This design was run with modified .lib files in place of the original ASAP7 PDK's. Gate delays, capacitances and power were changed (see the excerpt below), so these are not the results of the original ASAP7. The PDK's .lef, .gds and wire RC files are unchanged.

**src/rtl/fft8_frame_loader.sv**
```systemverilog
// Serial-to-parallel frame loader for the 8-point FFT.
// Collects 8 samples in bit-reversed order, sequences stage enables, holds the result.
module fft8_frame_loader #(
  parameter int DATA_W = 16,
  parameter int CNT_W  = 8
) (
  input  logic              clk,
  input  logic              reset_n,
  input  logic              flush,
  input  logic              s_valid,
  input  logic [DATA_W-1:0] s_data,
  output logic              s_ready,
  output logic [DATA_W-1:0] x0,
  output logic [DATA_W-1:0] x1,
  output logic [DATA_W-1:0] x2,
  output logic [DATA_W-1:0] x3,
  output logic [DATA_W-1:0] x4,
  output logic [DATA_W-1:0] x5,
  output logic [DATA_W-1:0] x6,
  output logic [DATA_W-1:0] x7,
  output logic [3:0]        en_bf1,
  output logic [1:0]        en_bf2,
  output logic              en_bf3,
  output logic              res_valid,
  input  logic              res_ready,
  output logic [CNT_W-1:0]  frame_cnt
);

  typedef enum logic [2:0] {
    LOAD,
    ST1,
    ST2,
    ST3,
    RESULT
  } state_t;

  state_t            state;
  logic [2:0]        cnt;
  logic [2:0]        slot;
  logic [DATA_W-1:0] xr [8];

  assign s_ready = reset_n & ~flush & (state == LOAD);
  assign slot    = {cnt[0], cnt[1], cnt[2]};

  assign x0 = xr[0];
  assign x1 = xr[1];
  assign x2 = xr[2];
  assign x3 = xr[3];
  assign x4 = xr[4];
  assign x5 = xr[5];
  assign x6 = xr[6];
  assign x7 = xr[7];

  always_ff @(posedge clk) begin
    if (!reset_n) begin
      state     <= LOAD;
      cnt       <= 3'd0;
      en_bf1    <= 4'd0;
      en_bf2    <= 2'd0;
      en_bf3    <= 1'b0;
      res_valid <= 1'b0;
      frame_cnt <= '0;
      for (int i = 0; i < 8; i++) xr[i] <= '0;
    end else if (flush) begin
      // x ports and frame_cnt deliberately keep their values
      state     <= LOAD;
      cnt       <= 3'd0;
      en_bf1    <= 4'd0;
      en_bf2    <= 2'd0;
      en_bf3    <= 1'b0;
      res_valid <= 1'b0;
    end else begin
      unique case (state)
        LOAD: begin
          if (s_valid) begin
            xr[slot] <= s_data;
            cnt      <= cnt + 3'd1;
            if (cnt == 3'd7) begin
              state  <= ST1;
              en_bf1 <= 4'hf;
            end
          end
        end
        ST1: begin
          state  <= ST2;
          en_bf1 <= 4'd0;
          en_bf2 <= 2'b11;
        end
        ST2: begin
          state  <= ST3;
          en_bf2 <= 2'd0;
          en_bf3 <= 1'b1;
        end
        ST3: begin
          state     <= RESULT;
          en_bf3    <= 1'b0;
          res_valid <= 1'b1;
        end
        RESULT: begin
          if (res_ready) begin
            state     <= LOAD;
            res_valid <= 1'b0;
            frame_cnt <= frame_cnt + CNT_W'(1);
          end
        end
        default: begin
          state     <= LOAD;
          cnt       <= 3'd0;
          en_bf1    <= 4'd0;
          en_bf2    <= 2'd0;
          en_bf3    <= 1'b0;
          res_valid <= 1'b0;
        end
      endcase
    end
  end

endmodule

```
**config.mk**
```make
export PLATFORM = asap7
export DESIGN_NAME = fft8_frame_loader
export DESIGN_NICKNAME = d
export VERILOG_FILES = /design/src/rtl/fft8_frame_loader.sv
export SDC_FILE = /design/constraint.sdc
export NUM_CORES = 1
export LEC_CHECK = 0
export BUFFER_PORTS_ARGS = -buffer_cell BUFx2_ASAP7_75t_R
export CORE_ASPECT_RATIO = 1.1
export CORE_MARGIN = 2.5
export CORE_UTILIZATION = 42
export CORNER = TC
export CTS_CLUSTER_DIAMETER = 8
export DETAILED_ROUTE_END_ITERATION = 12
export PLACE_DENSITY = 0.7
export RECOVER_POWER = 25
export SETUP_SLACK_MARGIN = 15.0
export SYNTH_ARGS = -nofsm -noshare
export SYNTH_HDL_FRONTEND = slang
export SYNTH_SLANG_ARGS = --single-unit
export TC_NLDM_LIB_FILES = /design/modified/asap7sc7p5t_AO_RVT_TT_nldm_211120.lib /design/modified/asap7sc7p5t_INVBUF_RVT_TT_nldm_220122.lib /design/modified/asap7sc7p5t_OA_RVT_TT_nldm_211120.lib /design/modified/asap7sc7p5t_SIMPLE_RVT_TT_nldm_211120.lib /design/modified/asap7sc7p5t_SEQ_RVT_TT_nldm_220123.lib
```
**constraint.sdc**
```tcl
# times in ps, capacitances in fF
create_clock -name clk -period 1230 [get_ports clk]
set_input_delay 123 -clock clk [delete_from_list [all_inputs] [get_ports clk]]
set_output_delay 123 -clock clk [all_outputs]
set_load 0.5 [all_outputs]
```
**asap7_excerpts/config.mk**
```make
# Some lines of asap7/config.mk
# The design's config.mk overrides what is set with ?=.
export DONT_USE_CELLS          = *x1p*_ASAP7* *xp*_ASAP7*
export DONT_USE_CELLS          += SDF* ICG*
export MIN_ROUTING_LAYER       ?= M2
export MIN_CLK_ROUTING_LAYER   ?= M4
export MAX_ROUTING_LAYER       ?= M7
```
**asap7_excerpts/tech.lef**
```lef
# Some lines of asap7/lef/asap7_tech_1x_201209.lef
LAYER M1
  TYPE ROUTING ;
  DIRECTION VERTICAL ;
  PITCH 0.036 ;
  WIDTH 0.018 ;
END M1
LAYER M2
  TYPE ROUTING ;
  DIRECTION HORIZONTAL ;
  WIDTH 0.018 ;
  PITCH 0.045 0.036 ;
END M2
LAYER M3
  TYPE ROUTING ;
  DIRECTION VERTICAL ;
  PITCH 0.036 ;
  WIDTH 0.018 ;
END M3
LAYER M4
  TYPE ROUTING ;
  DIRECTION HORIZONTAL ;
  PITCH 0.048 ;
  WIDTH 0.024 ;
END M4
LAYER M5
  TYPE ROUTING ;
  DIRECTION VERTICAL ;
  PITCH 0.048 ;
  WIDTH 0.024 ;
END M5
LAYER M6
  TYPE ROUTING ;
  DIRECTION HORIZONTAL ;
  PITCH 0.064 ;
  WIDTH 0.032 ;
END M6
LAYER M7
  TYPE ROUTING ;
  DIRECTION VERTICAL ;
  PITCH 0.064 ;
  WIDTH 0.032 ;
  TYPE ROUTING ;
  DIRECTION VERTICAL ;
END M7
# Some lines of asap7/lef/asap7sc7p5t_28_R_1x_220121a.lef
SITE asap7sc7p5t
  CLASS CORE ;
  SIZE 0.054 BY 0.270 ;
END asap7sc7p5t
```
**asap7_excerpts/setRC.tcl**
```tcl
# Some lines of asap7/setRC.tcl
# Resistance in kohm and capacitance in fF, per um of wire. Final timing uses extracted values instead.
set_layer_rc -layer M2 -resistance 4.62311E-02 -capacitance 1.84542E-01
set_layer_rc -layer M3 -resistance 3.63251E-02 -capacitance 1.53955E-01
set_layer_rc -layer M4 -resistance 2.03083E-02 -capacitance 1.89434E-01
set_layer_rc -layer M5 -resistance 1.93005E-02 -capacitance 1.71593E-01
set_layer_rc -layer M6 -resistance 1.18619E-02 -capacitance 1.76146E-01
set_layer_rc -layer M7 -resistance 1.25311E-02 -capacitance 1.47030E-01
set_wire_rc -signal -resistance 3.23151E-02 -capacitance 1.73323E-01
set_wire_rc -clock -resistance 5.13971E-02 -capacitance 1.44549E-01
```
**asap7_excerpts/modified/cells.lib**
```liberty
/* modified .lib (not the original values) */
/* An excerpt, not the whole library; the values are the modified ones that the flow read. It holds,
   for a selection of cell families, the type with the most instances after synthesis of the first
   run. It also covers part of the worst setup path after synthesis of the first run. Delay tables
   are given for some arcs of that path, cut to the rows and columns near its slews and loads. The
   other tables are samples, cut to their first index points. Units and nominal conditions, the same
   in each file, are given once. Everything else is left out. */
/* /design/modified/asap7sc7p5t_AO_RVT_TT_nldm_211120.lib (modified) */
library (asap7sc7p5t_AO_RVT_TT_nldm_211120) {
  delay_model : table_lookup;
  capacitive_load_unit (1,ff);
  leakage_power_unit : "1pW";
  time_unit : "1ps";
  voltage_unit : "1V";
  nom_voltage : 0.7;
  lu_table_template (delay_template_7x7_x1) {
    variable_1 : input_net_transition;
    variable_2 : total_output_net_capacitance;
  }
  power_lut_template (power_template_7x7_x1) {
    variable_1 : input_transition_time;
    variable_2 : total_output_net_capacitance;
  }
  cell (AO21x2_ASAP7_75t_R) {
    area : 0.10206;
    leakage_power () {
      value : 218.023;
    }
    pin (Y) {
      direction : output;
      function : "(A1 * A2) + (B)";
      timing () {
        related_pin : "A1";
        timing_sense : positive_unate;
        timing_type : combinational;
        cell_rise (delay_template_7x7_x1) {
          index_1 ("5, 10");
          index_2 ("1.44, 2.88");
          values ( \
            "28.6007, 33.761", \
            "30.2164, 35.3677" \
          );
        }
      }
      internal_power () {
        related_pin : "B";
        when : "(!A1 * !A2)";
        rise_power (power_template_7x7_x1) {
          index_1 ("5, 10, 20");
          index_2 ("1.44, 2.88, 5.76");
          values ( \
            "0.189277, 0.198699, 0.207137", \
            "0.18524, 0.194221, 0.203055", \
            "0.178562, 0.18465, 0.192462" \
          );
        }
      }
    }
    pin (A1) {
      direction : input;
      capacitance : 0.589719;
      rise_capacitance : 0.589719;
      fall_capacitance : 0.581692;
    }
    pin (A2) {
      direction : input;
      capacitance : 0.606108;
      rise_capacitance : 0.606108;
      fall_capacitance : 0.605682;
    }
    pin (B) {
      direction : input;
      capacitance : 0.606793;
      rise_capacitance : 0.599118;
      fall_capacitance : 0.606793;
    }
  }
}
/* /design/modified/asap7sc7p5t_INVBUF_RVT_TT_nldm_220122.lib (modified) */
library (asap7sc7p5t_INVBUF_RVT_TT_nldm_211120) {
  lu_table_template (delay_template_7x7_x1) {
    variable_1 : input_net_transition;
    variable_2 : total_output_net_capacitance;
  }
  cell (BUFx12f_ASAP7_75t_R) {
    area : 0.26244;
    pin (Y) {
      direction : output;
      function : "A";
      timing () {
        related_pin : "A";
        timing_sense : positive_unate;
        timing_type : combinational;
        cell_rise (delay_template_7x7_x1) {
          index_1 ("20, 40, 80, 160");
          index_2 ("5.76, 11.52, 23.04");
          values ( \
            "26.858, 30.2809, 36.2722", \
            "33.3325, 36.8442, 42.9566", \
            "42.2314, 45.8895, 52.0481", \
            "53.9713, 57.9633, 64.4533" \
          );
        }
      }
    }
    pin (A) {
      direction : input;
      capacitance : 2.7646;
      rise_capacitance : 2.7646;
      fall_capacitance : 2.76286;
    }
  }
  cell (BUFx2_ASAP7_75t_R) {
    area : 0.0729;
    leakage_power () {
      value : 100.955;
    }
    pin (Y) {
      direction : output;
      function : "A";
    }
    pin (A) {
      direction : input;
      capacitance : 0.630449;
      rise_capacitance : 0.630449;
      fall_capacitance : 0.630391;
    }
  }
  cell (BUFx4f_ASAP7_75t_R) {
    area : 0.11664;
    pin (Y) {
      direction : output;
      function : "A";
      timing () {
        related_pin : "A";
        timing_sense : positive_unate;
        timing_type : combinational;
        cell_rise (delay_template_7x7_x1) {
          index_1 ("10, 20, 40, 80");
          index_2 ("2.88, 5.76, 11.52, 23.04");
          values ( \
            "24.127, 28.5507, 36.5955, 52.0644", \
            "28.524, 32.8941, 40.8907, 56.2609", \
            "35.3172, 39.8245, 47.9228, 63.4749", \
            "44.6473, 49.2487, 57.3505, 72.8672" \
          );
        }
      }
    }
    pin (A) {
      direction : input;
      capacitance : 1.18494;
      rise_capacitance : 1.18494;
      fall_capacitance : 1.18442;
    }
  }
  cell (BUFx6f_ASAP7_75t_R) {
    area : 0.1458;
    pin (Y) {
      direction : output;
      function : "A";
      timing () {
        related_pin : "A";
        timing_sense : positive_unate;
        timing_type : combinational;
        cell_rise (delay_template_7x7_x1) {
          index_1 ("20, 40");
          index_2 ("5.76, 11.52, 23.04");
          values ( \
            "29.4358, 35.0762, 45.6358", \
            "36.1636, 41.866, 52.4783" \
          );
        }
      }
    }
    pin (A) {
      direction : input;
      capacitance : 1.41939;
      rise_capacitance : 1.41799;
      fall_capacitance : 1.41939;
    }
  }
  cell (INVx1_ASAP7_75t_R) {
    area : 0.04374;
    leakage_power () {
      value : 30.1837;
    }
    pin (Y) {
      direction : output;
      function : "!A";
      timing () {
        related_pin : "A";
        timing_sense : negative_unate;
        timing_type : combinational;
        cell_rise (delay_template_7x7_x1) {
          index_1 ("5, 10, 20");
          index_2 ("0.72, 1.44");
          values ( \
            "6.83808, 9.74284", \
            "8.61237, 11.4997", \
            "11.4773, 15.1159" \
          );
        }
      }
    }
    pin (A) {
      direction : input;
      capacitance : 0.762511;
      rise_capacitance : 0.762511;
      fall_capacitance : 0.762166;
    }
  }
}
/* /design/modified/asap7sc7p5t_OA_RVT_TT_nldm_211120.lib (modified) */
library (asap7sc7p5t_OA_RVT_TT_nldm_211120) {
  lu_table_template (delay_template_7x7_x1) {
    variable_1 : input_net_transition;
    variable_2 : total_output_net_capacitance;
  }
  cell (OA211x2_ASAP7_75t_R) {
    area : 0.11664;
    leakage_power () {
      value : 137.848;
    }
    pin (Y) {
      direction : output;
      function : "(A1 * B * C) + (A2 * B * C)";
      timing () {
        related_pin : "A1";
        timing_sense : positive_unate;
        timing_type : combinational;
        cell_rise (delay_template_7x7_x1) {
          index_1 ("5, 10, 20");
          index_2 ("1.44, 2.88, 5.76");
          values ( \
            "41.9392, 48.6136, 59.7572", \
            "44.1855, 50.8683, 61.9987", \
            "49.1197, 55.7783, 66.8759" \
          );
        }
      }
    }
    pin (A1) {
      direction : input;
      capacitance : 0.483211;
      rise_capacitance : 0.478292;
      fall_capacitance : 0.483211;
    }
    pin (A2) {
      direction : input;
      capacitance : 0.511739;
      rise_capacitance : 0.511484;
      fall_capacitance : 0.511739;
    }
    pin (B) {
      direction : input;
      capacitance : 0.389874;
      rise_capacitance : 0.389874;
      fall_capacitance : 0.383674;
    }
    pin (C) {
      direction : input;
      capacitance : 0.400409;
      rise_capacitance : 0.400409;
      fall_capacitance : 0.391897;
    }
  }
}
/* /design/modified/asap7sc7p5t_SIMPLE_RVT_TT_nldm_211120.lib (modified) */
library (asap7sc7p5t_SIMPLE_RVT_TT_nldm_211120) {
  lu_table_template (delay_template_7x7_x1) {
    variable_1 : input_net_transition;
    variable_2 : total_output_net_capacitance;
  }
  power_lut_template (power_template_7x7_x1) {
    variable_1 : input_transition_time;
    variable_2 : total_output_net_capacitance;
  }
  cell (AND2x4_ASAP7_75t_R) {
    area : 0.1458;
    pin (Y) {
      direction : output;
      function : "(A * B)";
      timing () {
        related_pin : "B";
        timing_sense : positive_unate;
        timing_type : combinational;
        cell_rise (delay_template_7x7_x1) {
          index_1 ("5, 10, 20");
          index_2 ("5.76, 11.52, 23.04");
          values ( \
            "32.2889, 41.3901, 58.4143", \
            "34.4507, 43.5587, 60.593", \
            "39.0749, 48.1815, 65.2309" \
          );
        }
      }
    }
    pin (A) {
      direction : input;
      capacitance : 1.23761;
      rise_capacitance : 1.23761;
      fall_capacitance : 1.21017;
    }
    pin (B) {
      direction : input;
      capacitance : 1.19356;
      rise_capacitance : 1.19239;
      fall_capacitance : 1.19356;
    }
  }
  cell (AND3x1_ASAP7_75t_R) {
    area : 0.08748;
    leakage_power () {
      value : 74.5624;
    }
    pin (Y) {
      direction : output;
      function : "(A * B * C)";
      internal_power () {
        related_pin : "C";
        rise_power (power_template_7x7_x1) {
          index_1 ("5, 10, 20");
          index_2 ("0.72, 1.44, 2.88");
          values ( \
            "0.106726, 0.111382, 0.116386", \
            "0.103217, 0.107659, 0.112693", \
            "0.0980426, 0.102073, 0.104574" \
          );
        }
      }
    }
    pin (A) {
      direction : input;
      capacitance : 0.713604;
      rise_capacitance : 0.712813;
      fall_capacitance : 0.713604;
    }
    pin (B) {
      direction : input;
      capacitance : 0.669148;
      rise_capacitance : 0.669148;
      fall_capacitance : 0.654732;
    }
    pin (C) {
      direction : input;
      capacitance : 0.668271;
      rise_capacitance : 0.668271;
      fall_capacitance : 0.652525;
    }
  }
  cell (AND4x2_ASAP7_75t_R) {
    area : 0.11664;
    pin (Y) {
      direction : output;
      function : "(A * B * C * D)";
      timing () {
        related_pin : "D";
        timing_sense : positive_unate;
        timing_type : combinational;
        cell_rise (delay_template_7x7_x1) {
          index_1 ("20, 40, 80");
          index_2 ("1.44, 2.88");
          values ( \
            "55.6464, 62.5186", \
            "59.6288, 66.5038", \
            "65.895, 72.9433" \
          );
        }
      }
    }
    pin (A) {
      direction : input;
      capacitance : 0.718863;
      rise_capacitance : 0.717692;
      fall_capacitance : 0.718863;
    }
    pin (B) {
      direction : input;
      capacitance : 0.666898;
      rise_capacitance : 0.666898;
      fall_capacitance : 0.653669;
    }
    pin (C) {
      direction : input;
      capacitance : 0.663906;
      rise_capacitance : 0.663906;
      fall_capacitance : 0.649085;
    }
    pin (D) {
      direction : input;
      capacitance : 0.684637;
      rise_capacitance : 0.684637;
      fall_capacitance : 0.669285;
    }
  }
  cell (NAND2x2_ASAP7_75t_R) {
    area : 0.1458;
    leakage_power () {
      value : 233.563;
    }
    pin (Y) {
      direction : output;
      function : "(!A) + (!B)";
      timing () {
        related_pin : "A";
        timing_sense : negative_unate;
        timing_type : combinational;
        cell_rise (delay_template_7x7_x1) {
          index_1 ("5, 10");
          index_2 ("1.44, 2.88, 5.76");
          values ( \
            "13.0912, 16.947, 24.2056", \
            "15.2419, 19.0452, 26.5303" \
          );
        }
      }
    }
    pin (A) {
      direction : input;
      capacitance : 2.30646;
      rise_capacitance : 2.30646;
      fall_capacitance : 2.21705;
    }
    pin (B) {
      direction : input;
      capacitance : 2.44742;
      rise_capacitance : 2.44577;
      fall_capacitance : 2.44742;
    }
  }
  cell (NOR2x1_ASAP7_75t_R) {
    area : 0.08748;
    leakage_power () {
      value : 72.2153;
    }
    pin (Y) {
      direction : output;
      function : "(!A * !B)";
      timing () {
        related_pin : "A";
        timing_sense : negative_unate;
        timing_type : combinational;
        cell_rise (delay_template_7x7_x1) {
          index_1 ("5, 10, 20");
          index_2 ("0.72, 1.44, 2.88");
          values ( \
            "13.6743, 17.808, 25.9515", \
            "15.8897, 20.056, 28.2419", \
            "19.407, 24.0431, 32.2728" \
          );
        }
      }
    }
    pin (A) {
      direction : input;
      capacitance : 1.17159;
      rise_capacitance : 1.12758;
      fall_capacitance : 1.17159;
    }
    pin (B) {
      direction : input;
      capacitance : 1.1901;
      rise_capacitance : 1.1901;
      fall_capacitance : 1.18721;
    }
  }
  cell (OR3x1_ASAP7_75t_R) {
    area : 0.08748;
    leakage_power () {
      value : 104.714;
    }
    pin (Y) {
      direction : output;
      function : "(A) + (B) + (C)";
      timing () {
        related_pin : "A";
        timing_sense : positive_unate;
        timing_type : combinational;
        cell_rise (delay_template_7x7_x1) {
          index_1 ("5, 10, 20");
          index_2 ("0.72, 1.44");
          values ( \
            "14.5021, 17.8378", \
            "16.3286, 19.658", \
            "19.4624, 22.7999" \
          );
        }
      }
    }
    pin (A) {
      direction : input;
      capacitance : 0.798537;
      rise_capacitance : 0.798537;
      fall_capacitance : 0.795706;
    }
    pin (B) {
      direction : input;
      capacitance : 0.746634;
      rise_capacitance : 0.731353;
      fall_capacitance : 0.746634;
    }
    pin (C) {
      direction : input;
      capacitance : 0.74702;
      rise_capacitance : 0.730314;
      fall_capacitance : 0.74702;
    }
  }
  cell (XNOR2x2_ASAP7_75t_R) {
    area : 0.16038;
    leakage_power () {
      value : 141.922;
    }
    pin (Y) {
      direction : output;
      function : "(A * B) + (!A * !B)";
      timing () {
        related_pin : "A";
        timing_sense : positive_unate;
        timing_type : combinational;
        when : "B";
        cell_rise (delay_template_7x7_x1) {
          index_1 ("5, 10");
          index_2 ("1.44, 2.88");
          values ( \
            "38.2084, 44.6566", \
            "40.223, 46.6703" \
          );
        }
      }
    }
    pin (A) {
      direction : input;
      capacitance : 0.943475;
      rise_capacitance : 0.939341;
      fall_capacitance : 0.943475;
    }
    pin (B) {
      direction : input;
      capacitance : 0.912138;
      rise_capacitance : 0.912138;
      fall_capacitance : 0.810697;
    }
  }
}
/* /design/modified/asap7sc7p5t_SEQ_RVT_TT_nldm_220123.lib (modified) */
library (asap7sc7p5t_SEQ_RVT_TT_nldm_220123) {
  lu_table_template (delay_template_7x7) {
    variable_1 : input_net_transition;
    variable_2 : total_output_net_capacitance;
  }
  power_lut_template (passive_power_template_7x1) {
    variable_1 : input_transition_time;
  }
  cell (DFFHQNx1_ASAP7_75t_R) {
    area : 0.2916;
    leakage_power () {
      value : 291.766;
    }
    pin (QN) {
      direction : output;
      function : "IQN";
      timing () {
        related_pin : "CLK";
        timing_sense : non_unate;
        timing_type : rising_edge;
        cell_rise (delay_template_7x7) {
          index_1 ("5, 10, 20");
          index_2 ("0.72, 1.44, 2.88, 5.76");
          values ( \
            "76.4235, 84.3664, 97.3027, 118.994", \
            "79.2364, 87.1882, 100.127, 121.816", \
            "84.5474, 92.5015, 105.439, 127.129" \
          );
        }
      }
    }
    pin (CLK) {
      direction : input;
      capacitance : 0.636146;
      rise_capacitance : 0.635786;
      fall_capacitance : 0.636146;
      internal_power () {
        when : "(!D * !QN)";
        fall_power (passive_power_template_7x1) {
          index_1 ("5, 10, 20");
          values ( \
            "0.487761, 0.484844, 0.47983" \
          );
        }
      }
    }
    pin (D) {
      direction : input;
      capacitance : 0.748821;
      rise_capacitance : 0.748821;
      fall_capacitance : 0.744646;
    }
    ff (IQN,IQNN) {
      clocked_on : "CLK";
      next_state : "!D";
    }
  }
}
```
Results with the modified .lib:
# Word-level counts from Yosys, hierarchy flattened
# Memories as Yosys holds them, arrays and structs flattened.
# Cells that the tools add are included.
word_totals:
  regBits: 22
  mem_bits_rw: 128
  input_bits: 21
  out_inout_bits: 145
  wordCells: 60
  n_memories: 1
classes:
  addsub: 2
  n_eq_ne: 8
  mux: 22
  bitwise: 7
  n_reduce_logical: 13
memory_table:
  columns: ["name", "depth", "word_bits", "rd", "rd_ports_with_merged_regs", "wr", "line", "source"]
  rows:
  - ["xr", 8, 16, 8, 0, 8, "40", "logic [DATA_W-1:0] xr [8];"]
ops:
  columns: ["cell", "n"]
  rows:
  - ["$mux W16", 1]
  - ["$reduce_or A16 Y1", 1]
  - ["$mux W3", 5]
  - ["$pmux W3 S5", 1]
  - ["$reduce_or A3 Y1", 4]
  - ["$reduce_and A3 Y1", 3]
  - ["$add A8 B1 Y8 const B", 1]
  - ["$mux W1", 8]
  - ["$mux W4", 2]
  - ["$pmux W4 S2", 1]
  - ["$eq A3 B2 Y1 const B", 2]
  - ["$eq A3 B3 Y1 const B", 2]
  - ["$pmux W3 S2", 1]
  - ["$not A1 Y1", 5]
  - ["$ne A2 B2 Y1 const B", 2]
  - ["$pmux W2 S2", 1]
  - ["$reduce_and A2 Y1", 2]
  - ["$reduce_or A4 Y1", 1]
  - ["$add A3 B1 Y3 const B", 1]
  - ["$eq A3 B1 Y1 const B", 1]
  - ["$logic_not A3 Y1", 1]
  - ["$pmux W1 S3", 1]
  - ["$and A1 B1 Y1", 2]
  - ["$ne A2 B1 Y1 const B", 1]
  - ["2 further kinds", 2]

# Logic depth before layout (Yosys ltp)
# Gate-level depths: netlist of the first run.
depth:
  depth_word: 7
  depth_mapped: 7

# Worst setup path after synthesis of the first run
# No wires, ideal clock.
synth_timing:
  path_kind: "reg-to-output"
  start: "register state[1]"
  end: "output port s_ready"
  arrival_ps: 302.3
  required_time_ps: 1107.0
  setup_slack_ps: 804.7
  path_stages_with_launch: 6
  n_path_buf: 3
  cell_sequence: "DFFHQNx1 -> BUFx12f -> AND2x4 -> AND4x2 -> BUFx4f -> BUFx6f"
synth_via:
  elab_chain_len: 2
synth_rtl:
  columns: ["element", "line", "source"]
  rows:
  - ["from (decl)", "37", "state_t state;"]
  - ["from (signal assigned)", "56", "state <= LOAD;"]
  - ["from (signal assigned)", "66", "state <= LOAD;"]
  - ["from (signal assigned)", "79", "state <= ST1;"]
  - ["$logic_not A3 Y1", "42", "assign s_ready = reset_n & ~flush & (state == LOAD);"]
  - ["$and A1 B1 Y1", "42", null]
  - ["to (decl)", "12", "output logic s_ready,"]
# No other way between the ends.

# Worst setup path in the final report of the first run
layout_timing:
  start: "input port reset_n"
  end: "output port s_ready"
layout_via:
  elab_chain_len: 2
layout_rtl:
  columns: ["element", "line", "source"]
  rows:
  - ["from (decl)", "8", "input logic reset_n,"]
  - ["$and A1 B1 Y1 (2 in series)", "42", null]
# No other way between the ends.

# The excerpt's cells in the synthesized netlist of the first run
synth_cell_usage:
  columns: ["lib_cell", "n", "total_area_um2"]
  rows:
  - ["INVx1", 149, 6.517]
  - ["DFFHQNx1", 146, 42.574]
  - ["AND3x1", 92, 8.048]
  - ["AO21x2", 86, 8.777]
  - ["OA211x2", 52, 6.065]
  - ["BUFx2", 32, 2.333]
  - ["BUFx6f", 14, 2.041]
  - ["NAND2x2", 6, 0.875]
  - ["OR3x1", 6, 0.525]
  - ["NOR2x1", 5, 0.437]
  - ["BUFx4f", 4, 0.467]
  - ["AND4x2", 3, 0.350]
  - ["BUFx12f", 2, 0.525]
  - ["XNOR2x2", 1, 0.160]
  - ["AND2x4", 1, 0.146]
  - ["types not in the excerpt (20)", 184, 17.481]
  - ["total", 783, 97.322]

# Cell delays on the worst setup path before layout of the first run
# No wires, ideal clock.
synth_path_start:
  path_kind: "reg-to-output"
  launch_clock_arrival_ps: 0.0
synth_path_arcs:
  columns: ["lib_cell", "arc", "edge_in_out", "in_slew_ps", "load_fF", "arc_delay_ps"]
  rows:
  - ["DFFHQNx1", "CLK to QN", "rise to rise", 0.0, 2.76, 93.4]
  - ["BUFx12f", "A to Y", "rise to rise", 59.0, 9.15, 39.7]
  - ["AND2x4", "B to Y", "rise to rise", 18.2, 7.62, 41.2]
  - ["AND4x2", "D to Y", "rise to rise", 31.6, 1.18, 56.7]
  - ["BUFx4f", "A to Y", "rise to rise", 23.4, 8.41, 37.8]
  - ["BUFx6f", "A to Y", "rise to rise", 30.1, 6.52, 33.6]
synth_capture:
  arrival_ps: 302.3
  required_time_ps: 1107.0
  setup_slack_ps: 804.7

Results with the modified .lib:
==> results of run 1 <==
==> report_power, final <==
part | switching [uW] | internal, uW | total (uW)
sequential | 0.562 | 120 | 121
clock | 69.7 | 62.3 | 132
combinational | 9.83 | 4.57 | 14.5
==> cells in the final DEF (no fill, tap or decap), drive strengths merged <==
master	count
AND5	6
XOR2	1
AND2	88
AND3	92
BUF	188
NOR2	7
OA211	52
OR2	2
AND4	5
NAND2	11
OR4	3
OR5	4
AO21	136
AO32	1
AOI21	2
OAI21	1
INV	159
OA21	8
XNOR2	1
DFFHQN	146
NAND3	1
OR3	6
==> worst register-to-register path, delay by kind of cell, from the launching register on <==
family | cells | stage delay (ps)
AO/OA/AOI/OAI | 1 | 53
AND/OR/NAND/NOR | 3 | 362
flip-flops | 1 | 163
==> final timing paths <==
kind | startpoint | to
hold / removal | res_ready | state[2]
setup / recovery | reset_n | s_ready
setup reg to reg | cnt[1] | xr[7][13]
hold reg to reg | en_bf1[2] | en_bf1[2]
==> registers in the layout, summed over array words and instances (netlist names) <==
register,cells
en_bf2,1
en_bf1,1
res_valid,1
en_bf3,1
state,3
xr,128
frame_cnt,8
cnt,3
==> kinds of logic after synthesis <==
kind of cell / share of synthesized area
AO/OA/AOI/OAI: 0.211
buffers and inverters: 0.130
XOR/XNOR: 0.00330
AND/OR/NAND/NOR: 0.219
flip-flops: 0.437
==> final cells by class <==
| type | count | area [um2] |
|---|---|---|
| fill | 1236 | 115 |
| timing repair buffer | 167 | 12.2 |
| multi-input combinational | 427 | 42.1 |
| tap | 116 | 3.38 |
| sequential | 146 | 42.6 |
| clock buffer | 21 | 4.24 |
| inverter | 151 | 6.68 |
| clock inverter | 8 | 0.671 |
==> layer usage <==
layer / vias to the layer above / track usage
M1: 2800 / -
M2: 3782 / 0.149
M3: 435 / 0.142
M4: 117 / 0.0374
M5: 2 / 0.0238
M6: 0 / 0
M7: - / 0
==> through the flow <==
stage | worst slack (ps) | std cells | power [uW] | cell area [um2]
floorplan | 805 | 783 | 136 | 97.3
global placement | 513 | 1007 | 140 | 107
detailed placement | 510 | 1007 | 140 | 107
CTS | 528 | 1036 | 268 | 112
global route | 474 | 1036 | 273 | 112
finish | 474 | 1036 | 267 | 112
==> cells in the mapped netlist, drive strengths merged <==
cell,n
OA21,8
NAND3,1
OAI21,1
NAND2,11
AND2,88
DFFHQN,146
NOR2,7
INV,151
XOR2,1
AND3,92
OR4,3
OA211,52
AO21,136
AND5,6
BUF,59
OR3,6
AOI21,2
AO32,1
XNOR2,1
OR5,4
OR2,2
AND4,5
==> results.py, run 1 <==
metrics = {
    "logic_synthesis": {
        "synth-seq-area-share": 0.437,
        "synthDistinctLibCells": 35,
        "synthesis.nets": 804,
        "ys_top_cells_by_area": "DFFHQNx1 44%, AO21x2 9.0%, AND3x1 8.3%",
        "ys_ff_latch": 146,
        "yosys.area.top_type": "DFFHQNx1",
        "synth_area_per_cell_um2": 0.124,
        "synth_area_um2": 97.3,
        "synth_cells": 783,
        "ys_warn_count": 1,
        "synth_top_area_share": 0.437,
    },
    "worst_setup_path": {
        "cp_top_family": "buffers and inverters",
        "slowest_stage": "AND4x2",
        "ff2ff_setup_slack_ps": 629,
        "worstPathArrival_ps": 633,
        "path_class": "in2out",
        "cp-start-kind": "input pin",
        "critPathCaptureType": "output pin",
        "path_max_fanout": 79,
        "crit_path_max_incr_delay_ps": 148,
        "crit_buf_inv": 3,
        "cp.required_ps": 1107,
        "r2r_cells": 4,
        "crit_cells": 4,
        "path_cells": "BUFx4 -> BUFx3 -> AND4x2 -> BUFx2",
    },
    "global_route": {
        "grt_max_degree": 80,
        "grt_pass1_wl_mm": 3.72,
        "grt_overflow": 0,
        "grt_pass1_vias": 6340,
        "grt_use_total": 0.0720,
    },
    "place": {
        "io_buffers": 165,
        "place_congestion": 0.525,
        "dp_hpwl_mm": 1.80,
    },
    "detailed_routing": {
        "drt_iter0_drc": 121,
        "drt_wl_total_mm": 2.50,
        "vias_per_cell": 6.89,
        "wl_per_cell_um": 2.41,
        "ant_nets": 0,
        "dr_total_vias": 7136,
        "route.layer.m2.wl_um": 923,
        "drc": 0,
        "wl_m4_um": 286,
        "drt-pass1-iter-count": 4,
        "wl_m3_mm": 1.16,
    },
    "sta": {
        "fin_tns_setup_ps": 0,
        "fin_crit_sh": 0.615,
        "rsz0062_at_grt": "no",
        "finalSetupViolCount": 0,
        "hold_viol_final": 0,
        "period_minus_slack_ps": 756,
        "max_slew_margin": 0.142,
        "slew_viol_final": 0,
        "clock.fmax_mhz": 1320,
        "hold_slack_ps": 35.7,
        "worst_pin_slew_ps": 274,
        "finClkSkew_ps": 9.21,
    },
    "cells_and_area": {
        "utilization": 0.494,
        "nets": 931,
        "area_growth_syn_to_layout_pct": 14.9,
        "diodes": 0,
        "drive_gt1_frac": 0.490,
    },
    "hold_path": {
        "whs_path_depth": 3,
        "worst_hold_path_type": "in2reg",
    },
    "outcome": {
        "status": "finished, final reports clean",
    },
    "power": {
        "p_per_area_nw_per_um2": 2390,
        "peakVddDrop_mv": 0.765,
        "p_leak_uw": 0.122,
    },
    "floorplan": {
        "core.rowCount": 58,
        "die_w_um": 19.5,
        "initial_core_util": 0.429,
        "design.die.area_um2": 409,
        "die_h_um": 21.0,
        "io_pins": 166,
        "core_um2": 227,
    },
    "clock_tree": {
        "holdBufCountCts": 0,
        "cts.sinks": 146,
        "htreeDepth": 4,
        "clkLatencyLatePin_ps": 126,
        "cts.path.max_buffers": 2,
        "clkTransAtPathRegs_ps": 25,
        "postCtsResizedCells": 0,
        "cts_setup_buffers": 0,
        "cts_tree": "built",
        "cts-root-buf": "BUFx4",
        "cts_inserted_buffers": 17,
    },
    "job": {
        "drv_cap": 0,
    },
}
Power figures use the tool's default switching activity.
==> inputs of run 2 (changes only) <==
--- a/config.mk
+++ b/config.mk
@@ -5,6 +5,7 @@
 export SDC_FILE = /design/constraint.sdc
 export NUM_CORES = 1
 export LEC_CHECK = 0
+export ABC_AREA = 1
 export BUFFER_PORTS_ARGS = -buffer_cell BUFx2_ASAP7_75t_R
 export CORE_ASPECT_RATIO = 1.1
 export CORE_MARGIN = 2.5
@@ -12,7 +13,7 @@
 export CORNER = TC
 export CTS_CLUSTER_DIAMETER = 8
 export DETAILED_ROUTE_END_ITERATION = 12
-export PLACE_DENSITY = 0.7
+export PLACE_DENSITY = 0.74
 export RECOVER_POWER = 25
 export SETUP_SLACK_MARGIN = 15.0
 export SYNTH_ARGS = -nofsm -noshare
==> constraint.sdc (replaced) <==
# times in ps, capacitances in fF
create_clock -name clk -period 690 [get_ports clk]
set_input_delay 69 -clock clk [delete_from_list [all_inputs] [get_ports clk]]
set_output_delay 69 -clock clk [all_outputs]
set_load 0.5 [all_outputs]
Results with the modified .lib:
==> results.py, run 2 <==
metrics = {
    "outcome": {
        "status": "finished, final reports clean",
    },
    "place": {
        "dp_hpwl_mm": 1.60,
        "io_buffers": 165,
        "place_congestion": 0.585,
    },
    "clock_tree": {
        "cts.path.max_buffers": 2,
        "cts_tree": "built",
        "cts_inserted_buffers": 17,
        "clkLatencyLatePin_ps": 125,
        "cts-root-buf": "BUFx4",
        "htreeDepth": 4,
        "clkTransAtPathRegs_ps": 25,
        "cts.sinks": 146,
    },
    "floorplan": {
        "die_h_um": 19.7,
        "core_um2": 190,
        "initial_core_util": 0.435,
        "io_pins": 166,
        "design.die.area_um2": 362,
        "die_w_um": 18.4,
        "core.rowCount": 53,
    },
    "detailed_routing": {
        "wl_m4_um": 311,
        "wl_m3_um": 897,
        "drt_iter0_drc": 115,
        "vias_per_cell": 6.45,
        "drt-pass1-iter-count": 4,
        "dr_total_vias": 5466,
        "drc": 0,
        "wl_per_cell_um": 2.37,
        "ant_nets": 0,
        "drt_wl_total_mm": 2.01,
        "route.layer.m2.wl_um": 714,
    },
    "power": {
        "p_clk_frac": 0.507,
        "p_per_area_nw_per_um2": 4930,
        "internal_power_uw": 335,
        "netSwitchingFraction": 0.319,
        "pwr-share-comb": 0.053,
        "seq_power_share": 0.440,
        "peakVddDrop_mv": 1.89,
        "p_leak_uw": 0.0904,
        "p_sw_uw": 157,
    },
    "cells_and_area": {
        "top_regs": "xr x128, frame_cnt x8",
        "mostFrequentLayoutCell": "INVx1",
        "nets": 750,
        "area_growth_syn_to_layout_pct": 20.7,
        "drive_gt1_frac": 0.302,
        "layout_common_cells": "170 x INVx1, 169 x BUFx2, 146 x DFFHQNx1, 128 x OAI22x1, 21 x OR3x1",
        "diodes": 0,
        "top_register": "xr",
        "nFillCells": 941,
        "largest_reg_flops": 128,
    },
    "sta": {
        "worst_pin_slew_ps": 241,
        "slew_viol_final": 0,
        "hold_viol_final": 0,
        "finalSetupViolCount": 0,
        "finClkSkew_ps": 8.16,
        "period_minus_slack_ps": 606,
        "rsz0062_at_grt": "no",
        "hold_slack_ps": 7.42,
        "fin_tns_setup_ps": 0,
        "max_slew_margin": 0.246,
        "clock.fmax_mhz": 1650,
        "fin_crit_sh": 0.879,
    },
    "global_route": {
        "grt_overflow": 0,
        "grt_pass1_vias": 5166,
        "grt_use_total": 0.0655,
        "grt_max_degree": 19,
        "grt_pass1_wl_mm": 2.96,
    },
    "job": {
        "drv_cap": 0,
    },
    "worst_setup_path": {
        "cp-start-kind": "flop",
        "path_cells": "NAND2x1 -> OR3x1 -> OR3x1 -> NAND2x2 -> OAI22x1",
        "path_max_fanout": 17,
        "r2r_cells": 5,
        "regToRegStartpoint": "state[2]",
        "crit_top_cell": "OR3x1",
        "cp.required_ps": 791,
        "cp-startpoint": "state[2]",
        "crit_path_max_incr_delay_ps": 153,
        "slowest_stage": "DFFHQNx1",
        "worstPathArrival_ps": 708,
        "path_class": "reg2reg",
        "reg2reg_to": "xr[5][1]",
        "endpoint": "xr[5][1]",
        "ff2ff_setup_slack_ps": 84,
        "critPathCaptureType": "flop",
    },
    "logic_synthesis": {
        "ys_top_cells_by_area": "DFFHQNx1 52%, OAI22x1 23%, INVx1 9.0%",
        "yosysMostFrequentCell": "INVx1",
        "ys_ff_latch": 146,
        "synthDistinctLibCells": 23,
        "synth_area_um2": 82.7,
        "yosys.area.top_type": "DFFHQNx1",
        "synth_top_area_share": 0.515,
        "synthesis.nets": 592,
        "ys_top_cells_by_count": "170 x INVx1, 146 x DFFHQNx1, 128 x OAI22x1",
        "synth-seq-area-share": 0.515,
        "synthFlopType": "DFFHQNx1",
        "synth_area_per_cell_um2": 0.145,
        "ys_warn_count": 1,
        "synth_cells": 571,
        "async_flop_share": 0,
    },
    "hold_path": {
        "worst_hold_path_type": "in2reg",
    },
}
-- run 2: changes by cell type in the layout (fill, tap and decap cells not counted), moves of 9 or more --
| cell | delta |
|---|---|
| OR3x1 | +15 |
| AND2x2 | -86 |
| AO21x2 | -86 |
| AND3x1 | -86 |
| AO21x1 | -44 |
| OA211x2 | -52 |
| INVx1 | +21 |
| NAND2x1 | +9 |
| AOI21x1 | +11 |
| OAI22x1 | +128 |
-- run 2: cell type report --
type                            instances  area (um2)  area share
Clock buffer                           20        4.11      0.0412
Clock inverter                         12        1.82      0.0183
Inverter                              173        7.67      0.0769
Multi-Input combinational cell        220        28.0       0.281
Sequential cell                       146        42.6       0.427
Tap cell                              106        3.09      0.0310
Timing Repair Buffer                  171        12.5       0.125
-- run 2: kinds of logic after synthesis --
family,share of synthesized area
AOI/OAI and AO/OA,0.262
buffers and inverters,0.146
DFF,0.515
and+or+nand+nor,0.0762
-- run 2: power groups by stage --
stage,sequential [uW],combinational (uW),clock (uW)
after detailed placement,225,26.1,0
final,216,26.2,249
after global routing,216,27.5,259
after floorplan,225,21.9,0
after global placement,225,25.9,0
after CTS,216,26.4,251
-- run 2: worst min path at each step --
stage | end | cells after the start | startpoint
global placement | frame_cnt[6] | 1 | frame_cnt[6]
finish | state[2] | 4 | res_ready
CTS | state[2] | 4 | res_ready
detailed placement | xr[7][0] | 1 | xr[7][0]
global route | state[2] | 4 | res_ready
floorplan | en_bf1[2] | 2 | flush
-- run 2: critical path: cells and delay by family, from the launching register on --
kind               cells  cell delay [ps]
and+or+nand+nor        4              364
DFF                    1              153
AOI/OAI and AO/OA      1               58
-- run 2: per-stage QoR --
step / total power (uW) / util / instances / instance area (um2) / setup slack, ps
finish: 491 / 0.525 / 848 / 99.8 / 83.8
global route: 503 / 0.525 / 848 / 99.8 / 65.3
CTS: 494 / 0.525 / 848 / 99.8 / 89.1
detailed placement: 252 / 0.492 / 812 / 93.5 / 97.2
global placement: 251 / 0.492 / 812 / 93.5 / 104
floorplan: 247 / - / 571 / 82.7 / 277
-- run 2: metal layers --
layer  GRT usage  part of all wire
M7             0                 0
M6             0                 0
M5        0.0203             0.042
M4        0.0496              0.15
M3         0.126              0.45
M2         0.126              0.36
-- run 2: timing repair --
item | CTS | global route
endpoints found under the hold margin | 4 | 0
gates resized for setup | 0 | 0
setup buffers | 0 | 0
hold buffers | 4 | 0
==> inputs of run 3 (changes only) <==
--- a/config.mk
+++ b/config.mk
@@ -8,12 +8,11 @@
 export ABC_AREA = 1
 export BUFFER_PORTS_ARGS = -buffer_cell BUFx2_ASAP7_75t_R
 export CORE_ASPECT_RATIO = 1.1
-export CORE_MARGIN = 2.5
-export CORE_UTILIZATION = 42
+export CORE_UTILIZATION = 30
 export CORNER = TC
 export CTS_CLUSTER_DIAMETER = 8
 export DETAILED_ROUTE_END_ITERATION = 12
-export PLACE_DENSITY = 0.74
+export PLACE_DENSITY = 0.58
 export RECOVER_POWER = 25
 export SETUP_SLACK_MARGIN = 15.0
 export SYNTH_ARGS = -nofsm -noshare
Results with the modified .lib:
==> results.py, run 3 (synthesis results as in run 2) <==
metrics = {
    "global_route": {
        "grt_use_total": 0.0663,
        "grt_pass1_vias": 5126,
        "grt_overflow": 0,
        "grt_pass1_wl_mm": 2.86,
        "grt_max_degree": 19,
    },
    "clock_tree": {
        "cts_tree": "built",
        "cts.sinks": 146,
        "holdBufCountCts": 4,
        "cts_inserted_buffers": 17,
        "htreeDepth": 4,
        "postCtsResizedCells": 0,
        "cts-root-buf": "BUFx4",
        "cts_setup_buffers": 0,
        "cts.path.max_buffers": 2,
        "clkLatencyLatePin_ps": 132,
        "clkTransAtPathRegs_ps": 26,
    },
    "worst_setup_path": {
        "path_class": "reg2reg",
        "worstPathArrival_ps": 710,
        "cp-start-kind": "flop",
        "regToRegStartpoint": "state[2]",
        "slowest_stage": "DFFHQNx1",
        "crit_top_cell": "OR3x1",
        "cp-startpoint": "state[2]",
        "r2r_cells": 5,
        "reg2reg_to": "xr[4][7]",
        "critPathCaptureType": "flop",
        "endpoint": "xr[4][7]",
        "path_cells": "NAND2x1 -> OR3x1 -> OR3x1 -> NAND2x2 -> OAI22x1",
        "ff2ff_setup_slack_ps": 88,
        "crit_path_max_incr_delay_ps": 154,
        "cp.required_ps": 798,
        "path_max_fanout": 17,
    },
    "cells_and_area": {
        "layout_common_cells": "170 x INVx1, 170 x BUFx2, 146 x DFFHQNx1, 128 x OAI22x1, 21 x OR3x1",
        "diodes": 0,
        "multi_input_area_um2": 28.0,
        "nets": 756,
        "top_regs": "xr x128, frame_cnt x8",
        "design_area_um2": 101,
        "top_register": "xr",
        "area_growth_syn_to_layout_pct": 21.7,
        "drive_gt1_frac": 0.307,
        "largest_reg_flops": 128,
        "nFillCells": 1306,
        "utilization": 0.369,
        "seq_area_um2": 42.6,
    },
    "sta": {
        "hold_viol_final": 0,
        "fin_tns_setup_ps": 0,
        "clock.fmax_mhz": 1660,
        "finClkSkew_ps": 17.3,
        "max_slew_margin": 0.264,
        "slew_viol_final": 0,
        "period_minus_slack_ps": 602,
        "rsz0062_at_grt": "no",
        "fin_crit_sh": 0.872,
        "finalSetupViolCount": 0,
        "hold_slack_ps": 9.13,
        "worst_pin_slew_ps": 235,
    },
    "detailed_routing": {
        "drc": 0,
        "wl_m4_um": 155,
        "route.layer.m2.wl_um": 773,
        "drt_wl_total_mm": 1.89,
        "drt-pass1-iter-count": 4,
        "ant_nets": 0,
        "wl_per_cell_um": 2.16,
        "vias_per_cell": 6.26,
        "wl_m3_um": 885,
        "drt_iter0_drc": 87,
        "dr_total_vias": 5481,
    },
    "floorplan": {
        "initial_core_util": 0.303,
        "core.rowCount": 64,
        "io_pins": 166,
        "die_h_um": 19.4,
        "design.die.area_um2": 346,
        "die_w_um": 17.8,
        "core_um2": 272,
    },
    "power": {
        "p_leak_uw": 0.0908,
        "peakVddDrop_mv": 1.61,
        "p_per_area_nw_per_um2": 4790,
    },
    "job": {
        "drv_cap": 0,
    },
    "hold_path": {
        "whs_path_depth": 3,
        "worst_hold_path_type": "in2reg",
    },
    "place": {
        "place_area_um2": 94.6,
        "dp_hpwl_mm": 1.41,
        "place_congestion": 0.538,
        "io_buffers": 165,
    },
    "outcome": {
        "status": "finished, final reports clean",
    },
}
-- run 3: how the worst min path moves through the flow --
stage | slack, ps | endpoint | startpoint
floorplan | 85 | en_bf1[2] | flush
detailed placement | 93 | xr[1][5] | xr[1][5]
CTS | 2 | state[2] | res_ready
global route | 9 | xr[1][1] | s_data[1]
finish | 9 | xr[6][9] | s_data[9]
global placement | 93 | xr[6][12] | xr[6][12]
-- run 3: stage by stage --
stage	cells	power, uW	worst slack [ps]
floorplan	571	247	277
global placement	839	252	105
detailed placement	839	252	102
CTS	875	486	95.1
global route	876	495	67.8
finish	876	482	88.2
-- run 3: power breakdown --
part	leakage [uW]	internal, uW	total [uW]	switching, uW
registers	0.0406	214	216	2.05
clock network	0.00508	108	239	131
logic	0.0451	6.69	26.4	19.7
total	0.0908	329	482	152
-- run 3: layout make-up --
type,instances,share of cell area
clock buffer,21,0.0401
tap,128,0.0371
inverter,173,0.0762
timing repair buffer,177,0.129
sequential,146,0.423
multi-input combinational,220,0.278
clock inverter,11,0.0161
-- run 3: routing by layer --
layer,up-vias,share of wire,global-route usage
M1,2165,-,-
M2,2942,0.41,0.149
M3,266,0.47,0.125
M4,108,0.082,0.0285
M5,0,0.041,0.0231
M6,0,0,0
M7,-,0,0
-- run 3: critical path, delay by kind of cell (launching register included) --
family | cells | cell delay, ps
AO/OA/AOI/OAI | 1 | 53
flip-flops | 1 | 154
AND/OR/NAND/NOR | 4 | 362
